`config.mk`:
```
export PLATFORM = ihp-sg13g2
export DESIGN_NAME = trap_ctrl
export DESIGN_NICKNAME = d
export VERILOG_FILES = /design/src/rtl/trap_ctrl_pkg.sv /design/src/rtl/trap_vec_calc.sv /design/src/rtl/trap_ctrl.sv
export SDC_FILE = /design/constraint.sdc
export NUM_CORES = 1
export LEC_CHECK = 0
export ABC_AREA = 1
export BUFFER_PORTS_ARGS = -buffer_cell sg13g2_buf_2
export CAP_MARGIN = 10
export CORE_ASPECT_RATIO = 1.2
export CORE_MARGIN = 20
export CORE_UTILIZATION = 38
export DETAILED_ROUTE_END_ITERATION = 12
export HOLD_SLACK_MARGIN = 0.02
export PLACE_DENSITY = 0.78
export SLEW_MARGIN = 20
export SYNTH_ARGS = -nofsm -noshare
export SYNTH_HDL_FRONTEND = slang
export SYNTH_SLANG_ARGS = --single-unit
export TNS_END_PERCENT = 5
```
`constraint.sdc`:
```
create_clock -name clk -period 0.9 [get_ports clk]
set_input_delay 0.045 -clock clk [delete_from_list [all_inputs] [get_ports clk]]
set_output_delay 0.045 -clock clk [all_outputs]
set_load 0.02 [all_outputs]
```
`src/rtl/trap_ctrl_pkg.sv`:
```
`default_nettype none
// ============================================================================
//  Module   : trap_ctrl_pkg
//  Purpose  : Shared trap-controller FSM state encoding and mcause constants.
//  Revision : 1.0  initial release
// ============================================================================
package trap_ctrl_pkg;

    typedef enum logic [2:0] {
        ST_IDLE     = 3'd0,
        ST_TRAP     = 3'd1,
        ST_REDIRECT = 3'd2,
        ST_HANDLER  = 3'd3,
        ST_RETURN   = 3'd4
    } trap_state_t;

    // Machine-mode environment call (synchronous exception)
    localparam logic [31:0] CAUSE_ECALL_M  = 32'h0000_000B;
    // Machine external interrupt (interrupt bit 31 set)
    localparam logic [31:0] CAUSE_MEXT_IRQ = 32'h8000_000B;

endpackage
`default_nettype wire

```
`src/rtl/trap_vec_calc.sv`:
```
`default_nettype none
// ============================================================================
//  Module   : trap_vec_calc
//  Purpose  : Combinational trap handler address from mtvec and mcause.
//             Build macro TRAP_VECTORED_EN enables vectored interrupt mode
//             (mtvec[1:0]==2'b01); otherwise direct mode only.
//  Revision : 1.0  initial release
// ============================================================================
module trap_vec_calc (
    input  logic [31:0] mtvec,
    input  logic [31:0] cause,
    output logic [31:0] target
);

    logic [31:0] w_base;
    assign w_base = {mtvec[31:2], 2'b00};

`ifdef TRAP_VECTORED_EN
    // Only interrupts are vectored; exceptions always land on the base.
    logic w_vectored;
    assign w_vectored = (mtvec[1:0] == 2'b01) && cause[31];
    assign target     = w_vectored ? (w_base + {25'd0, cause[4:0], 2'b00}) : w_base;

    logic w_unused;
    assign w_unused = ^cause[30:5];
`else
    // Direct mode: mode bits and cause do not affect the target.
    assign target = w_base;

    logic w_unused;
    assign w_unused = ^{mtvec[1:0], cause};
`endif

endmodule
`default_nettype wire

```
`src/rtl/trap_ctrl.sv`:
```
`default_nettype none
// ============================================================================
//  Module   : trap_ctrl
//  Purpose  : Machine-mode trap controller: ECALL / UART interrupt entry,
//             pipeline flush/stall/redirect sequencing and MRET return.
//             Optional build macro TRAP_VECTORED_EN (see trap_vec_calc).
//  Revision : 1.0  initial release
// ============================================================================
module trap_ctrl
    import trap_ctrl_pkg::*;
(
    input  logic        clk,
    input  logic        Rst,
    input  logic        ex_valid,
    input  logic        ecall,
    input  logic        mret,
    input  logic        uart_IRQ,
    input  logic [31:0] ID_EX_pres_addr,
    input  logic        mstatus_mie,
    input  logic        mie_meie,
    input  logic [31:0] mtvec,
    input  logic [31:0] mepc,
    output logic        trigger_trap,
    output logic [31:0] trap_epc,
    output logic [31:0] trap_cause,
    output logic        flush,
    output logic        stall,
    output logic        pc_redirect,
    output logic [31:0] pc_target,
    output logic        trapping
);

    trap_state_t r_state;
    trap_state_t w_next_state;
    logic        r_uart_pend;
    logic        w_irq_en;
    logic        w_take_ecall;
    logic        w_take_irq;
    logic [31:0] w_vec_target;

    // ECALL is accepted in IDLE and (nested) in HANDLER; interrupts only in
    // IDLE, and ECALL has priority so a coincident interrupt stays pending.
    assign w_irq_en     = mstatus_mie & mie_meie & r_uart_pend;
    assign w_take_ecall = ex_valid & ecall &
                          ((r_state == ST_IDLE) || (r_state == ST_HANDLER));
    assign w_take_irq   = w_irq_en & (r_state == ST_IDLE) & ~w_take_ecall;

    trap_vec_calc u_vec_calc (
        .mtvec  (mtvec),
        .cause  (trap_cause),
        .target (w_vec_target)
    );

    // State register
    always_ff @(posedge clk or posedge Rst) begin
        if (Rst) begin
            r_state <= ST_IDLE;
        end else begin
            r_state <= w_next_state;
        end
    end

    // Next-state logic
    always_comb begin
        w_next_state = r_state;
        case (r_state)
            ST_IDLE: begin
                if (w_take_ecall || w_take_irq) begin
                    w_next_state = ST_TRAP;
                end
            end
            ST_TRAP:     w_next_state = ST_REDIRECT;
            ST_REDIRECT: w_next_state = ST_HANDLER;
            ST_HANDLER: begin
                if (w_take_ecall) begin
                    w_next_state = ST_TRAP;
                end else if (ex_valid && mret) begin
                    w_next_state = ST_RETURN;
                end
            end
            ST_RETURN:   w_next_state = ST_IDLE;
            default:     w_next_state = ST_IDLE;
        endcase
    end

    // Moore outputs decoded from the current state
    always_comb begin
        trigger_trap = 1'b0;
        stall        = 1'b0;
        flush        = 1'b0;
        pc_redirect  = 1'b0;
        pc_target    = 32'd0;
        trapping     = 1'b0;
        case (r_state)
            ST_TRAP: begin
                trigger_trap = 1'b1;
                stall        = 1'b1;
                flush        = 1'b1;
            end
            ST_REDIRECT: begin
                pc_redirect = 1'b1;
                pc_target   = w_vec_target;
                flush       = 1'b1;
            end
            ST_HANDLER: begin
                trapping = 1'b1;
            end
            ST_RETURN: begin
                pc_redirect = 1'b1;
                pc_target   = {mepc[31:2], 2'b00};
                flush       = 1'b1;
                trapping    = 1'b1;
            end
            default: ;
        endcase
    end

    // Capture epc/cause when a trap is accepted; held until the next one
    always_ff @(posedge clk or posedge Rst) begin
        if (Rst) begin
            trap_epc   <= 32'd0;
            trap_cause <= 32'd0;
        end else if (w_take_ecall) begin
            trap_epc   <= ID_EX_pres_addr;
            trap_cause <= CAUSE_ECALL_M;
        end else if (w_take_irq) begin
            trap_epc   <= ID_EX_pres_addr;
            trap_cause <= CAUSE_MEXT_IRQ;
        end
    end

    // UART pending flag: follows the level request, cleared when serviced
    always_ff @(posedge clk or posedge Rst) begin
        if (Rst) begin
            r_uart_pend <= 1'b0;
        end else if (!uart_IRQ || w_take_irq) begin
            r_uart_pend <= 1'b0;
        end else begin
            r_uart_pend <= 1'b1;
        end
    end

    logic w_unused;
    assign w_unused = ^mepc[1:0];

endmodule
`default_nettype wire

```
==> results_dict.tcl, run 1 <==
set metrics [dict create \
    slew_violations 0 \
    pwr-share-clk 0.087 \
    ios 205 \
    rsz0062_at_grt "yes" \
    synth_top_area_frac 0.450 \
    grtUsageTotal 0.0912 \
    internal-power_uw 5540 \
    die_area_um2 20900 \
    avgRoutedWirePerCell_um 26.1 \
    die_x_um 135 \
    yosys_warnings 1 \
    wl_um 14700 \
    slew_headroom 0.909 \
    peakVddDrop_mv 14.6 \
    drtIter0Drc 125 \
    dr.pass1.iters 4 \
    final-hold-violation-count 0 \
    detail-route-antenna-nets 0 \
    r2r_start "r_state[2]" \
    syn_inst 316 \
    start_util 0.397 \
    max_freq_mhz 915 \
    num_tap_cells 0 \
    p_sw_uw 3030 \
    criticalPathCategory "reg2out" \
    r2r_end "trap_epc[18]" \
    final_common_cell "buf_2" \
    finalCritPeriodShare 1.21 \
    ys_types 21 \
    ys_ff_latch 38 \
    reg2reg_depth 8 \
    clk_pin_slew_ns 0.04 \
    syn_avg_cell_area_um2 13.1 \
    crit_fanout 8 \
    synth_largest_area_cell "dfrbpq_1" \
    clock_path_buffers 2 \
    portBuffers 170 \
    vias 2818 \
    globalplace.congestion 0.559 \
    grt_pass1_wl_um 20400 \
    finalClockSkew_ns 0.00271 \
    crit_path_end_kind "output port" \
    pwr-share-seq 0.413 \
    power_density_nw_per_um2 1260 \
    finalSetupTns_ns -7.39 \
    final_cell_mix "buf_2, nand3_1, nand2_1, inv_1, dfrbpq_1" \
    grt_pass1_vias 2721 \
    gr-total-overflow 0 \
    whs_ns 0.0742 \
    root_buffer "buf_4" \
    synth-seq-area-share 0.450 \
    start_kind "flip-flop" \
    violations "negative setup slack" \
    via_per_inst 5.02 \
    htreeDepth 3 \
    drive_gt1_frac 0.422 \
    synth_area_leaders "dfrbpq_1, nand3_1, nand2_1" \
    grt_max_degree 9 \
    num-fill-cells 540 \
    r2r_setup_slack_ns -0.12 \
    syn-cell-area_um2 4140 \
    crit_required_ns 0.85 \
    layout_min_cycle_time_ns 1.09 \
    hpwlAfterDp_um 11300 \
    swShare 0.354 \
    tightest_slew_ns 0.229 \
    cts-buffers-inserted 9 \
    core_area_um2 10400 \
    drc 0 \
    antenna_found_initial 0 \
    cellLeakagePower_uw 0.281 \
    drv_cap 0 \
    cts_tree "built" \
    cp.arrival_ns 1.05 \
    rows 29 \
    comb_power_share 0.501 \
    hold_class "in2async" \
    diodes 0 \
    drv_fanout 0 \
    fin_util 0.656 \
    cts.sinks 38 \
    final_nets 665 \
    fp.dieH_um 154 \
    clk_latency_ns 0.23 \
    synthToLayoutAreaGrowth_pct 65.0 \
    timing.final.ws_setup_ns -0.193 \
    finalSetupViolCount 68 \
    status "finished, violations left" \
]
==> worst max-delay path by stage <==
stage	slack (ns)	cells past startpoint	to	startpoint
after floorplan	0.04	7	trap_epc[0]	r_state[2]
after global placement	-0.03	6	trap_epc[27]	r_state[2]
after detailed placement	-0.08	6	trap_epc[27]	r_state[2]
after CTS	-0.15	6	pc_target[31]	r_state[0]
after global routing	-0.25	7	pc_target[23]	r_state[2]
final	-0.19	6	pc_target[13]	r_state[2]
==> state kept, by name (all words and copies together), names as in the netlist <==
name and count:
trap_cause 2, trap_epc 32, r_state 3, r_uart_pend 1
==> kinds of logic (layout without fill, tap and decap cells) <==
logic type,after synthesis,count (layout),share of synthesized area
flip-flops,38,38,0.450
AND/OR/NAND/NOR,157,157,0.316
AO/OA/AOI/OAI,32,32,0.0701
buffers and inverters,88,304,0.163
other,1,30,0.00175
==> layer usage <==
metal / vias up / GRT usage / wire length [um]
Metal1: 1473 / - / -
Metal2: 1253 / 0.244 / 8180
Metal3: 92 / 0.130 / 6010
Metal4: 0 / 0.00423 / 466
Metal5: - / 0 / 0
==> cells in the mapped netlist <==
cell type  instances
a21oi_1            2
and3_1             1
buf_1             36
buf_2              9
buf_4              4
buf_8              3
dfrbpq_1          38
inv_1             35
inv_4              1
nand2_1           74
nand2_2            3
nand2b_1           1
nand3_1           67
nand3b_1           1
nor2_1             3
nor2_2             1
nor2b_1            4
nor3_1             1
nor3_2             1
o21ai_1           30
tielo              1
==> worst max-delay path: stages (launching register included) <==
cell and delay, ns:
dfrbpq_2 0.21, nor2_2 0.09, nand2_2 0.08, buf_8 0.10, buf_8 0.08, o21ai_1 0.13
buf_2 0.14
==> through the flow <==
step / cell area [um2] / cells / worst slack (ns) / total power (uW)
floorplan: 4350 / 345 / 0.0412 / 5580
global placement: 5820 / 506 / -0.0326 / 7200
detailed placement: 5820 / 506 / -0.0841 / 7290
CTS: 6680 / 555 / -0.147 / 8310
global route: 6830 / 561 / -0.251 / 9020
finish: 6830 / 561 / -0.193 / 8570
==> power groups by stage <==
stage	sequential [uW]	combinational, uW	clock (uW)
2_1_floorplan	3840	1740	0
5_1_grt	3590	4610	821
3_3_place_gp	3530	3670	0
3_5_place_dp	3540	3740	0
6_report	3540	4290	743
4_1_cts	3540	4010	762
==> final cells by class <==
type	count	area (um2)	area share
inverters	36	205	0.0300
clock inverters	2	10.9	0.00159
clock buffers	9	131	0.0191
flip-flops and latches	38	1870	0.273
repair buffers	257	2740	0.402
multi-input cells	189	1650	0.242
tie cells	30	218	0.0319
==> repair_timing <==
action	4_1_cts	5_1_grt
hold endpoints to repair	33	0
setup endpoints to repair	67	73
resized for setup	28	20
hold buffers	33	0
pin swaps	2	7
setup buffers	5	6
Note: power is estimated with default switching activity, not from simulation.
==> inputs of run 2 (changes only) <==
--- a/config.mk
+++ b/config.mk
@@ -10,7 +10,7 @@
 export CAP_MARGIN = 10
 export CORE_ASPECT_RATIO = 1.2
 export CORE_MARGIN = 20
-export CORE_UTILIZATION = 38
+export CORE_UTILIZATION = 40
 export DETAILED_ROUTE_END_ITERATION = 12
 export HOLD_SLACK_MARGIN = 0.02
 export PLACE_DENSITY = 0.78
==> constraint.sdc (replaced) <==
create_clock -name clk -period 1.2 [get_ports clk]
set_input_delay 0.06 -clock clk [delete_from_list [all_inputs] [get_ports clk]]
set_output_delay 0.06 -clock clk [all_outputs]
set_load 0.02 [all_outputs]
==> run 2 against run 1 <==
Net effect: the run now ends clean; sequential share of layout area is 1.6 points higher; clock skew is 0.0024 ns higher; non-clock buffer count is 14 lower; die area is 3.6% lower; clock-buffer cell count stayed put; wire length is 6.0% lower; clock power is 25% lower; largest cell class unchanged; critical path depth stayed put.
==> results_dict.tcl, run 2 (synthesized netlist as in run 1, its figures left out) <==
set metrics [dict create \
    finalSetupViolCount 0 \
    slew_headroom 0.910 \
    drv_cap 0 \
    crit_fanout 8 \
    final-hold-violation-count 0 \
    hpwlAfterDp_um 11000 \
    rows 28 \
    fp.dieH_um 151 \
    finalClockSkew_ns 0.00506 \
    drv_fanout 0 \
    max_freq_mhz 902 \
    grt_max_degree 9 \
    cts_tree "built" \
    layout_min_cycle_time_ns 1.11 \
    largestRegisters "trap_epc x32, r_state x3, trap_cause x2" \
    clk_pin_slew_ns 0.04 \
    largest-register "trap_epc" \
    grtUsageTotal 0.0912 \
    detail-route-antenna-nets 0 \
    portBuffers 170 \
    finalCritPeriodShare 0.924 \
    start_kind "flip-flop" \
    root_buffer "buf_4" \
    ios 205 \
    crit_path_end_kind "output port" \
    final_area_um2 6460 \
    cp.arrival_ns 1.05 \
    drive_gt1_frac 0.375 \
    fin_util 0.658 \
    whs_ns 0.0253 \
    finalSetupTns_ns 0 \
    grt_pass1_vias 2710 \
    wl_um 13800 \
    gr-total-overflow 0 \
    core_area_um2 9810 \
    die_area_um2 20100 \
    place_area_um2 5740 \
    hold_class "in2reg" \
    crit_required_ns 1.14 \
    power_density_nw_per_um2 932 \
    htreeDepth 3 \
    final_cell_mix "buf_2, nand2_1, nand3_1, inv_1, dfrbpq_1" \
    num_tap_cells 0 \
    rsz0062_at_grt "yes" \
    clock_path_buffers 2 \
    cts-buffers-inserted 9 \
    die_x_um 133 \
    avgRoutedWirePerCell_um 25.2 \
    tightest_slew_ns 0.225 \
    final_common_cell "buf_2" \
    cts.sinks 38 \
    clk_latency_ns 0.22 \
    globalplace.congestion 0.601 \
    vias 2719 \
    synthToLayoutAreaGrowth_pct 56.0 \
    largest_reg_flops 32 \
    drc 0 \
    via_per_inst 4.97 \
    status "complete, no violations" \
    start_util 0.422 \
    peakVddDrop_mv 12.6 \
    dr.pass1.iters 4 \
    drtIter0Drc 161 \
    final_nets 651 \
    criticalPathCategory "reg2out" \
    diodes 0 \
    antenna_found_initial 0 \
    cellLeakagePower_uw 0.262 \
    grt_pass1_wl_um 19900 \
    slew_violations 0 \
]
run 2: timing repair:
item,in CTS,in global routing
endpoints found under the setup margin,24,29
hold endpoints to repair,32,0
resized for setup,7,8
hold buffers,32,0
setup buffers,0,2
pin swaps,0,2
run 2: layout make-up:
cell class,count,area [um2]
multi-input cells,189,1610
repair buffers,243,2420
clock buffers,9,131
clock inverters,2,10.9
tie cells,30,218
flip-flops and latches,38,1870
inverters,36,201
fillers,490,3350
run 2: metrics by stage:
stage	setup slack [ns]	power, uW	instances
after floorplan	0.271	4190	345
after global placement	0.164	5250	502
after detailed placement	0.105	5330	502
after CTS	0.0158	5970	545
after global routing	-0.00997	6330	547
final	0.0908	6020	547
run 2: worst max-delay path, cell delays in order (launching register included):
cell and delay (ns):
dfrbpq_2 0.22, nor2_2 0.09, nand2_2 0.08, buf_2 0.11, buf_4 0.10, o21ai_1 0.10
buf_2 0.13
run 2: worst paths after layout:
| check | from | end | slack (ns) | cells past startpoint |
|---|---|---|---|---|
| worst max register to register | r_state[2] | trap_epc[19] | 0.11 | 7 |
| worst min register to register | trap_epc[29] | trap_epc[29] | 0.30 | 2 |
| worst max-delay path | r_state[2] | pc_target[29] | 0.09 | 6 |
| min in group asynchronous | Rst | trap_epc[15] | 0.16 | 2 |
| max in group asynchronous | Rst | trap_epc[8] | 0.66 | 4 |
| worst min-delay path | ID_EX_pres_addr[26] | trap_epc[26] | 0.03 | 3 |
run 2: layer usage:
metal	global-route usage	routed length, um
Metal5	0	0
Metal4	0.000916	217
Metal2	0.238	7480
Metal3	0.138	6070
run 2: power breakdown:
part           switching (uW)  internal (uW)
combinational            1690           1110
sequential                207           2450
clock                     278            279
total                    2170           3840
==> inputs of run 3 (changes only) <==
--- a/config.mk
+++ b/config.mk
@@ -5,7 +5,6 @@
 export SDC_FILE = /design/constraint.sdc
 export NUM_CORES = 1
 export LEC_CHECK = 0
-export ABC_AREA = 1
 export BUFFER_PORTS_ARGS = -buffer_cell sg13g2_buf_2
 export CAP_MARGIN = 10
 export CORE_ASPECT_RATIO = 1.2
@@ -13,7 +12,7 @@
 export CORE_UTILIZATION = 40
 export DETAILED_ROUTE_END_ITERATION = 12
 export HOLD_SLACK_MARGIN = 0.02
-export PLACE_DENSITY = 0.78
+export PLACE_DENSITY = 0.81
 export SLEW_MARGIN = 20
 export SYNTH_ARGS = -nofsm -noshare
 export SYNTH_HDL_FRONTEND = slang
==> run 3 against run 2 <==
Net effect: register-to-register slack about the same; sequential power up 2%; synthesized area down 11%; power up 0.66%; worst hold slack better by 0.0081 ns; first-iteration DRC count down 38%; synthesized cell count down 34%; clock-buffer cell count unchanged.
==> results_dict.tcl, run 3 <==
set metrics [dict create \
    diodes 0 \
    synthTopCellsByCount "buf_1, dfrbpq_1, inv_1, mux2_1, a22oi_1" \
    crit_path_end_kind "output port" \
    criticalPathCategory "reg2out" \
    fp.dieH_um 145 \
    gr-total-overflow 0 \
    p_sw_uw 1890 \
    crit_fanout 6 \
    tightest_slew_ns 0.233 \
    cp.arrival_ns 1.10 \
    place_inst 391 \
    pwr-share-clk 0.090 \
    final_common_cell "buf_2" \
    final-instance-count-excl-fill 429 \
    use_metal4 0 \
    wl_um 12300 \
    globalplace.congestion 0.558 \
    slew_headroom 0.907 \
    cellLeakagePower_uw 0.240 \
    core_area_um2 8920 \
    slew_violations 0 \
    synthToLayoutAreaGrowth_pct 60.7 \
    finalCritPeriodShare 0.966 \
    finalSetupTns_ns 0 \
    clk_pin_slew_ns 0.04 \
    dr.pass1.iters 4 \
    yosys_warnings 1 \
    drv_cap 0 \
    peakVddDrop_mv 12.1 \
    rows 27 \
    drv_fanout 0 \
    start_kind "flip-flop" \
    ys_types 21 \
    hold_class "in2reg" \
    top_usage_layer "Metal2" \
    syn_avg_cell_area_um2 17.5 \
    die_x_um 128 \
    synth_largest_area_cell "dfrbpq_1" \
    hpwlAfterDp_um 10100 \
    power_density_nw_per_um2 1020 \
    place_area_um2 5220 \
    final_cell_mix "buf_2, inv_1, dfrbpq_1, mux2_1" \
    grt_pass1_vias 1963 \
    use_metal3 0.131 \
    drive_gt1_frac 0.469 \
    finalClockSkew_ns 0.00617 \
    vias 2120 \
    synth-main-ff-cell "dfrbpq_1" \
    gr-usage-metal2 0.190 \
    cts-buffers-inserted 9 \
    cts_tree "built" \
    drc 0 \
    post-synth-top-count-cell "buf_1" \
    comb_power_share 0.461 \
    htreeDepth 3 \
    avgRoutedWirePerCell_um 28.6 \
    grt_max_degree 9 \
    syn-cell-area_um2 3680 \
    pwr-share-seq 0.449 \
    internal-power_uw 4170 \
    clock_path_buffers 2 \
    grtUsageTotal 0.0789 \
    final_area_um2 5920 \
    max_freq_mhz 863 \
    r2r_setup_slack_ns 0.10 \
    layout_min_cycle_time_ns 1.16 \
    crit_required_ns 1.14 \
    final-hold-violation-count 0 \
    final_nets 533 \
    num_tap_cells 0 \
    status "complete, no violations" \
    antenna_found_initial 0 \
    ios 205 \
    largestRegisters "trap_epc x32, r_state x3, trap_cause x2" \
    largest_reg_flops 32 \
    cts.sinks 38 \
    start_util 0.413 \
    ys_ff_latch 38 \
    portBuffers 170 \
    via_per_inst 4.94 \
    grt_pass1_wl_um 15400 \
    syn_inst 210 \
    finalSetupViolCount 0 \
    synth-seq-area-share 0.506 \
    rsz0062_at_grt "yes" \
    root_buffer "buf_4" \
    largest-register "trap_epc" \
    detail-route-antenna-nets 0 \
    clk_latency_ns 0.22 \
    drtIter0Drc 100 \
    synth_area_leaders "dfrbpq_1, mux2_1, a22oi_1" \
    swShare 0.312 \
    die_area_um2 18500 \
    synth_top_area_frac 0.506 \
]
## run 3: cell count changes after synthesis, sizes merged, moves of 8 or more
| cell | change |
|---|---|
| a22oi | +30 |
| buf | -8 |
| mux2 | +32 |
| nand2 | -74 |
| nand3 | -67 |
| o21ai | -27 |
## run 3: path summary, 6_finish.rpt
kind	from	to	depth (start not counted)
min in group asynchronous	Rst	trap_epc[16]	2
max in group asynchronous	Rst	trap_epc[24]	3
max reg2reg	r_state[0]	trap_epc[21]	6
max	r_state[1]	pc_target[6]	8
min reg2reg	trap_cause[31]	trap_cause[31]	2
min	ID_EX_pres_addr[29]	trap_epc[29]	2
## run 3: kinds of logic (layout without fill, tap and decap cells)
family,Yosys count,count (layout),synth area share
buffers and inverters,80,270,0.173
and+or+nand+nor,21,21,0.0508
other,1,30,0.00197
xor gates and xnor gates,1,1,0.00394
DFF,38,38,0.506
AOI/OAI and AO/OA,37,37,0.107
muxes,32,32,0.158
## run 3: stage by stage
step / utilization / worst slack [ns] / power (uW) / hold slack (ns)
finish: 0.664 / 0.0407 / 6060 / 0.0334
CTS: 0.606 / -0.00876 / 5830 / 0.0214
global route: 0.664 / -0.0241 / 6320 / 0.0201
global placement: 0.585 / 0.101 / 5180 / 0.218
floorplan: - / 0.187 / 4260 / 0.139
detailed placement: 0.585 / 0.101 / 5240 / 0.219
## run 3: per-layer routing
| layer | wire [um] | part of all wire |
|---|---|---|
| Metal2 | 6400 | 0.52 |
| Metal4 | 236 | 0.019 |
| Metal3 | 5650 | 0.46 |
| Metal5 | 4 | 0.00033 |
## run 3: cell type report
cell class / instances / area (um2)
Clock inverter: 2 / 10.9
Multi-Input combinational cell: 91 / 1190
Tie cell: 30 / 218
Clock buffer: 9 / 131
Fill cell: 429 / 3000
Sequential cell: 38 / 1860
Inverter: 36 / 198
Timing Repair Buffer: 223 / 2310
## run 3: critical path, cell delays in order, from the launching register on
cell and delay (ns):
dfrbpq_2 0.21, buf_8 0.08, inv_2 0.04, nor3_2 0.11, buf_8 0.12, buf_8 0.08
a22oi_1 0.08, inv_1 0.06, buf_2 0.11
## run 3: timing repair
action	4_1_cts	5_1_grt
setup endpoints to repair	28	31
pin swaps	0	3
hold buffers	1	25
setup buffers	1	0
gates resized for setup	8	16
endpoints found under the hold margin	1	25
## run 3: power by group through the flow
stage	registers, uW	logic [uW]	clock network (uW)
2_1_floorplan	3010	1250	0
3_3_place_gp	2710	2470	0
3_5_place_dp	2720	2520	0
4_1_cts	2720	2560	551
5_1_grt	2760	2950	603
6_report	2720	2790	543
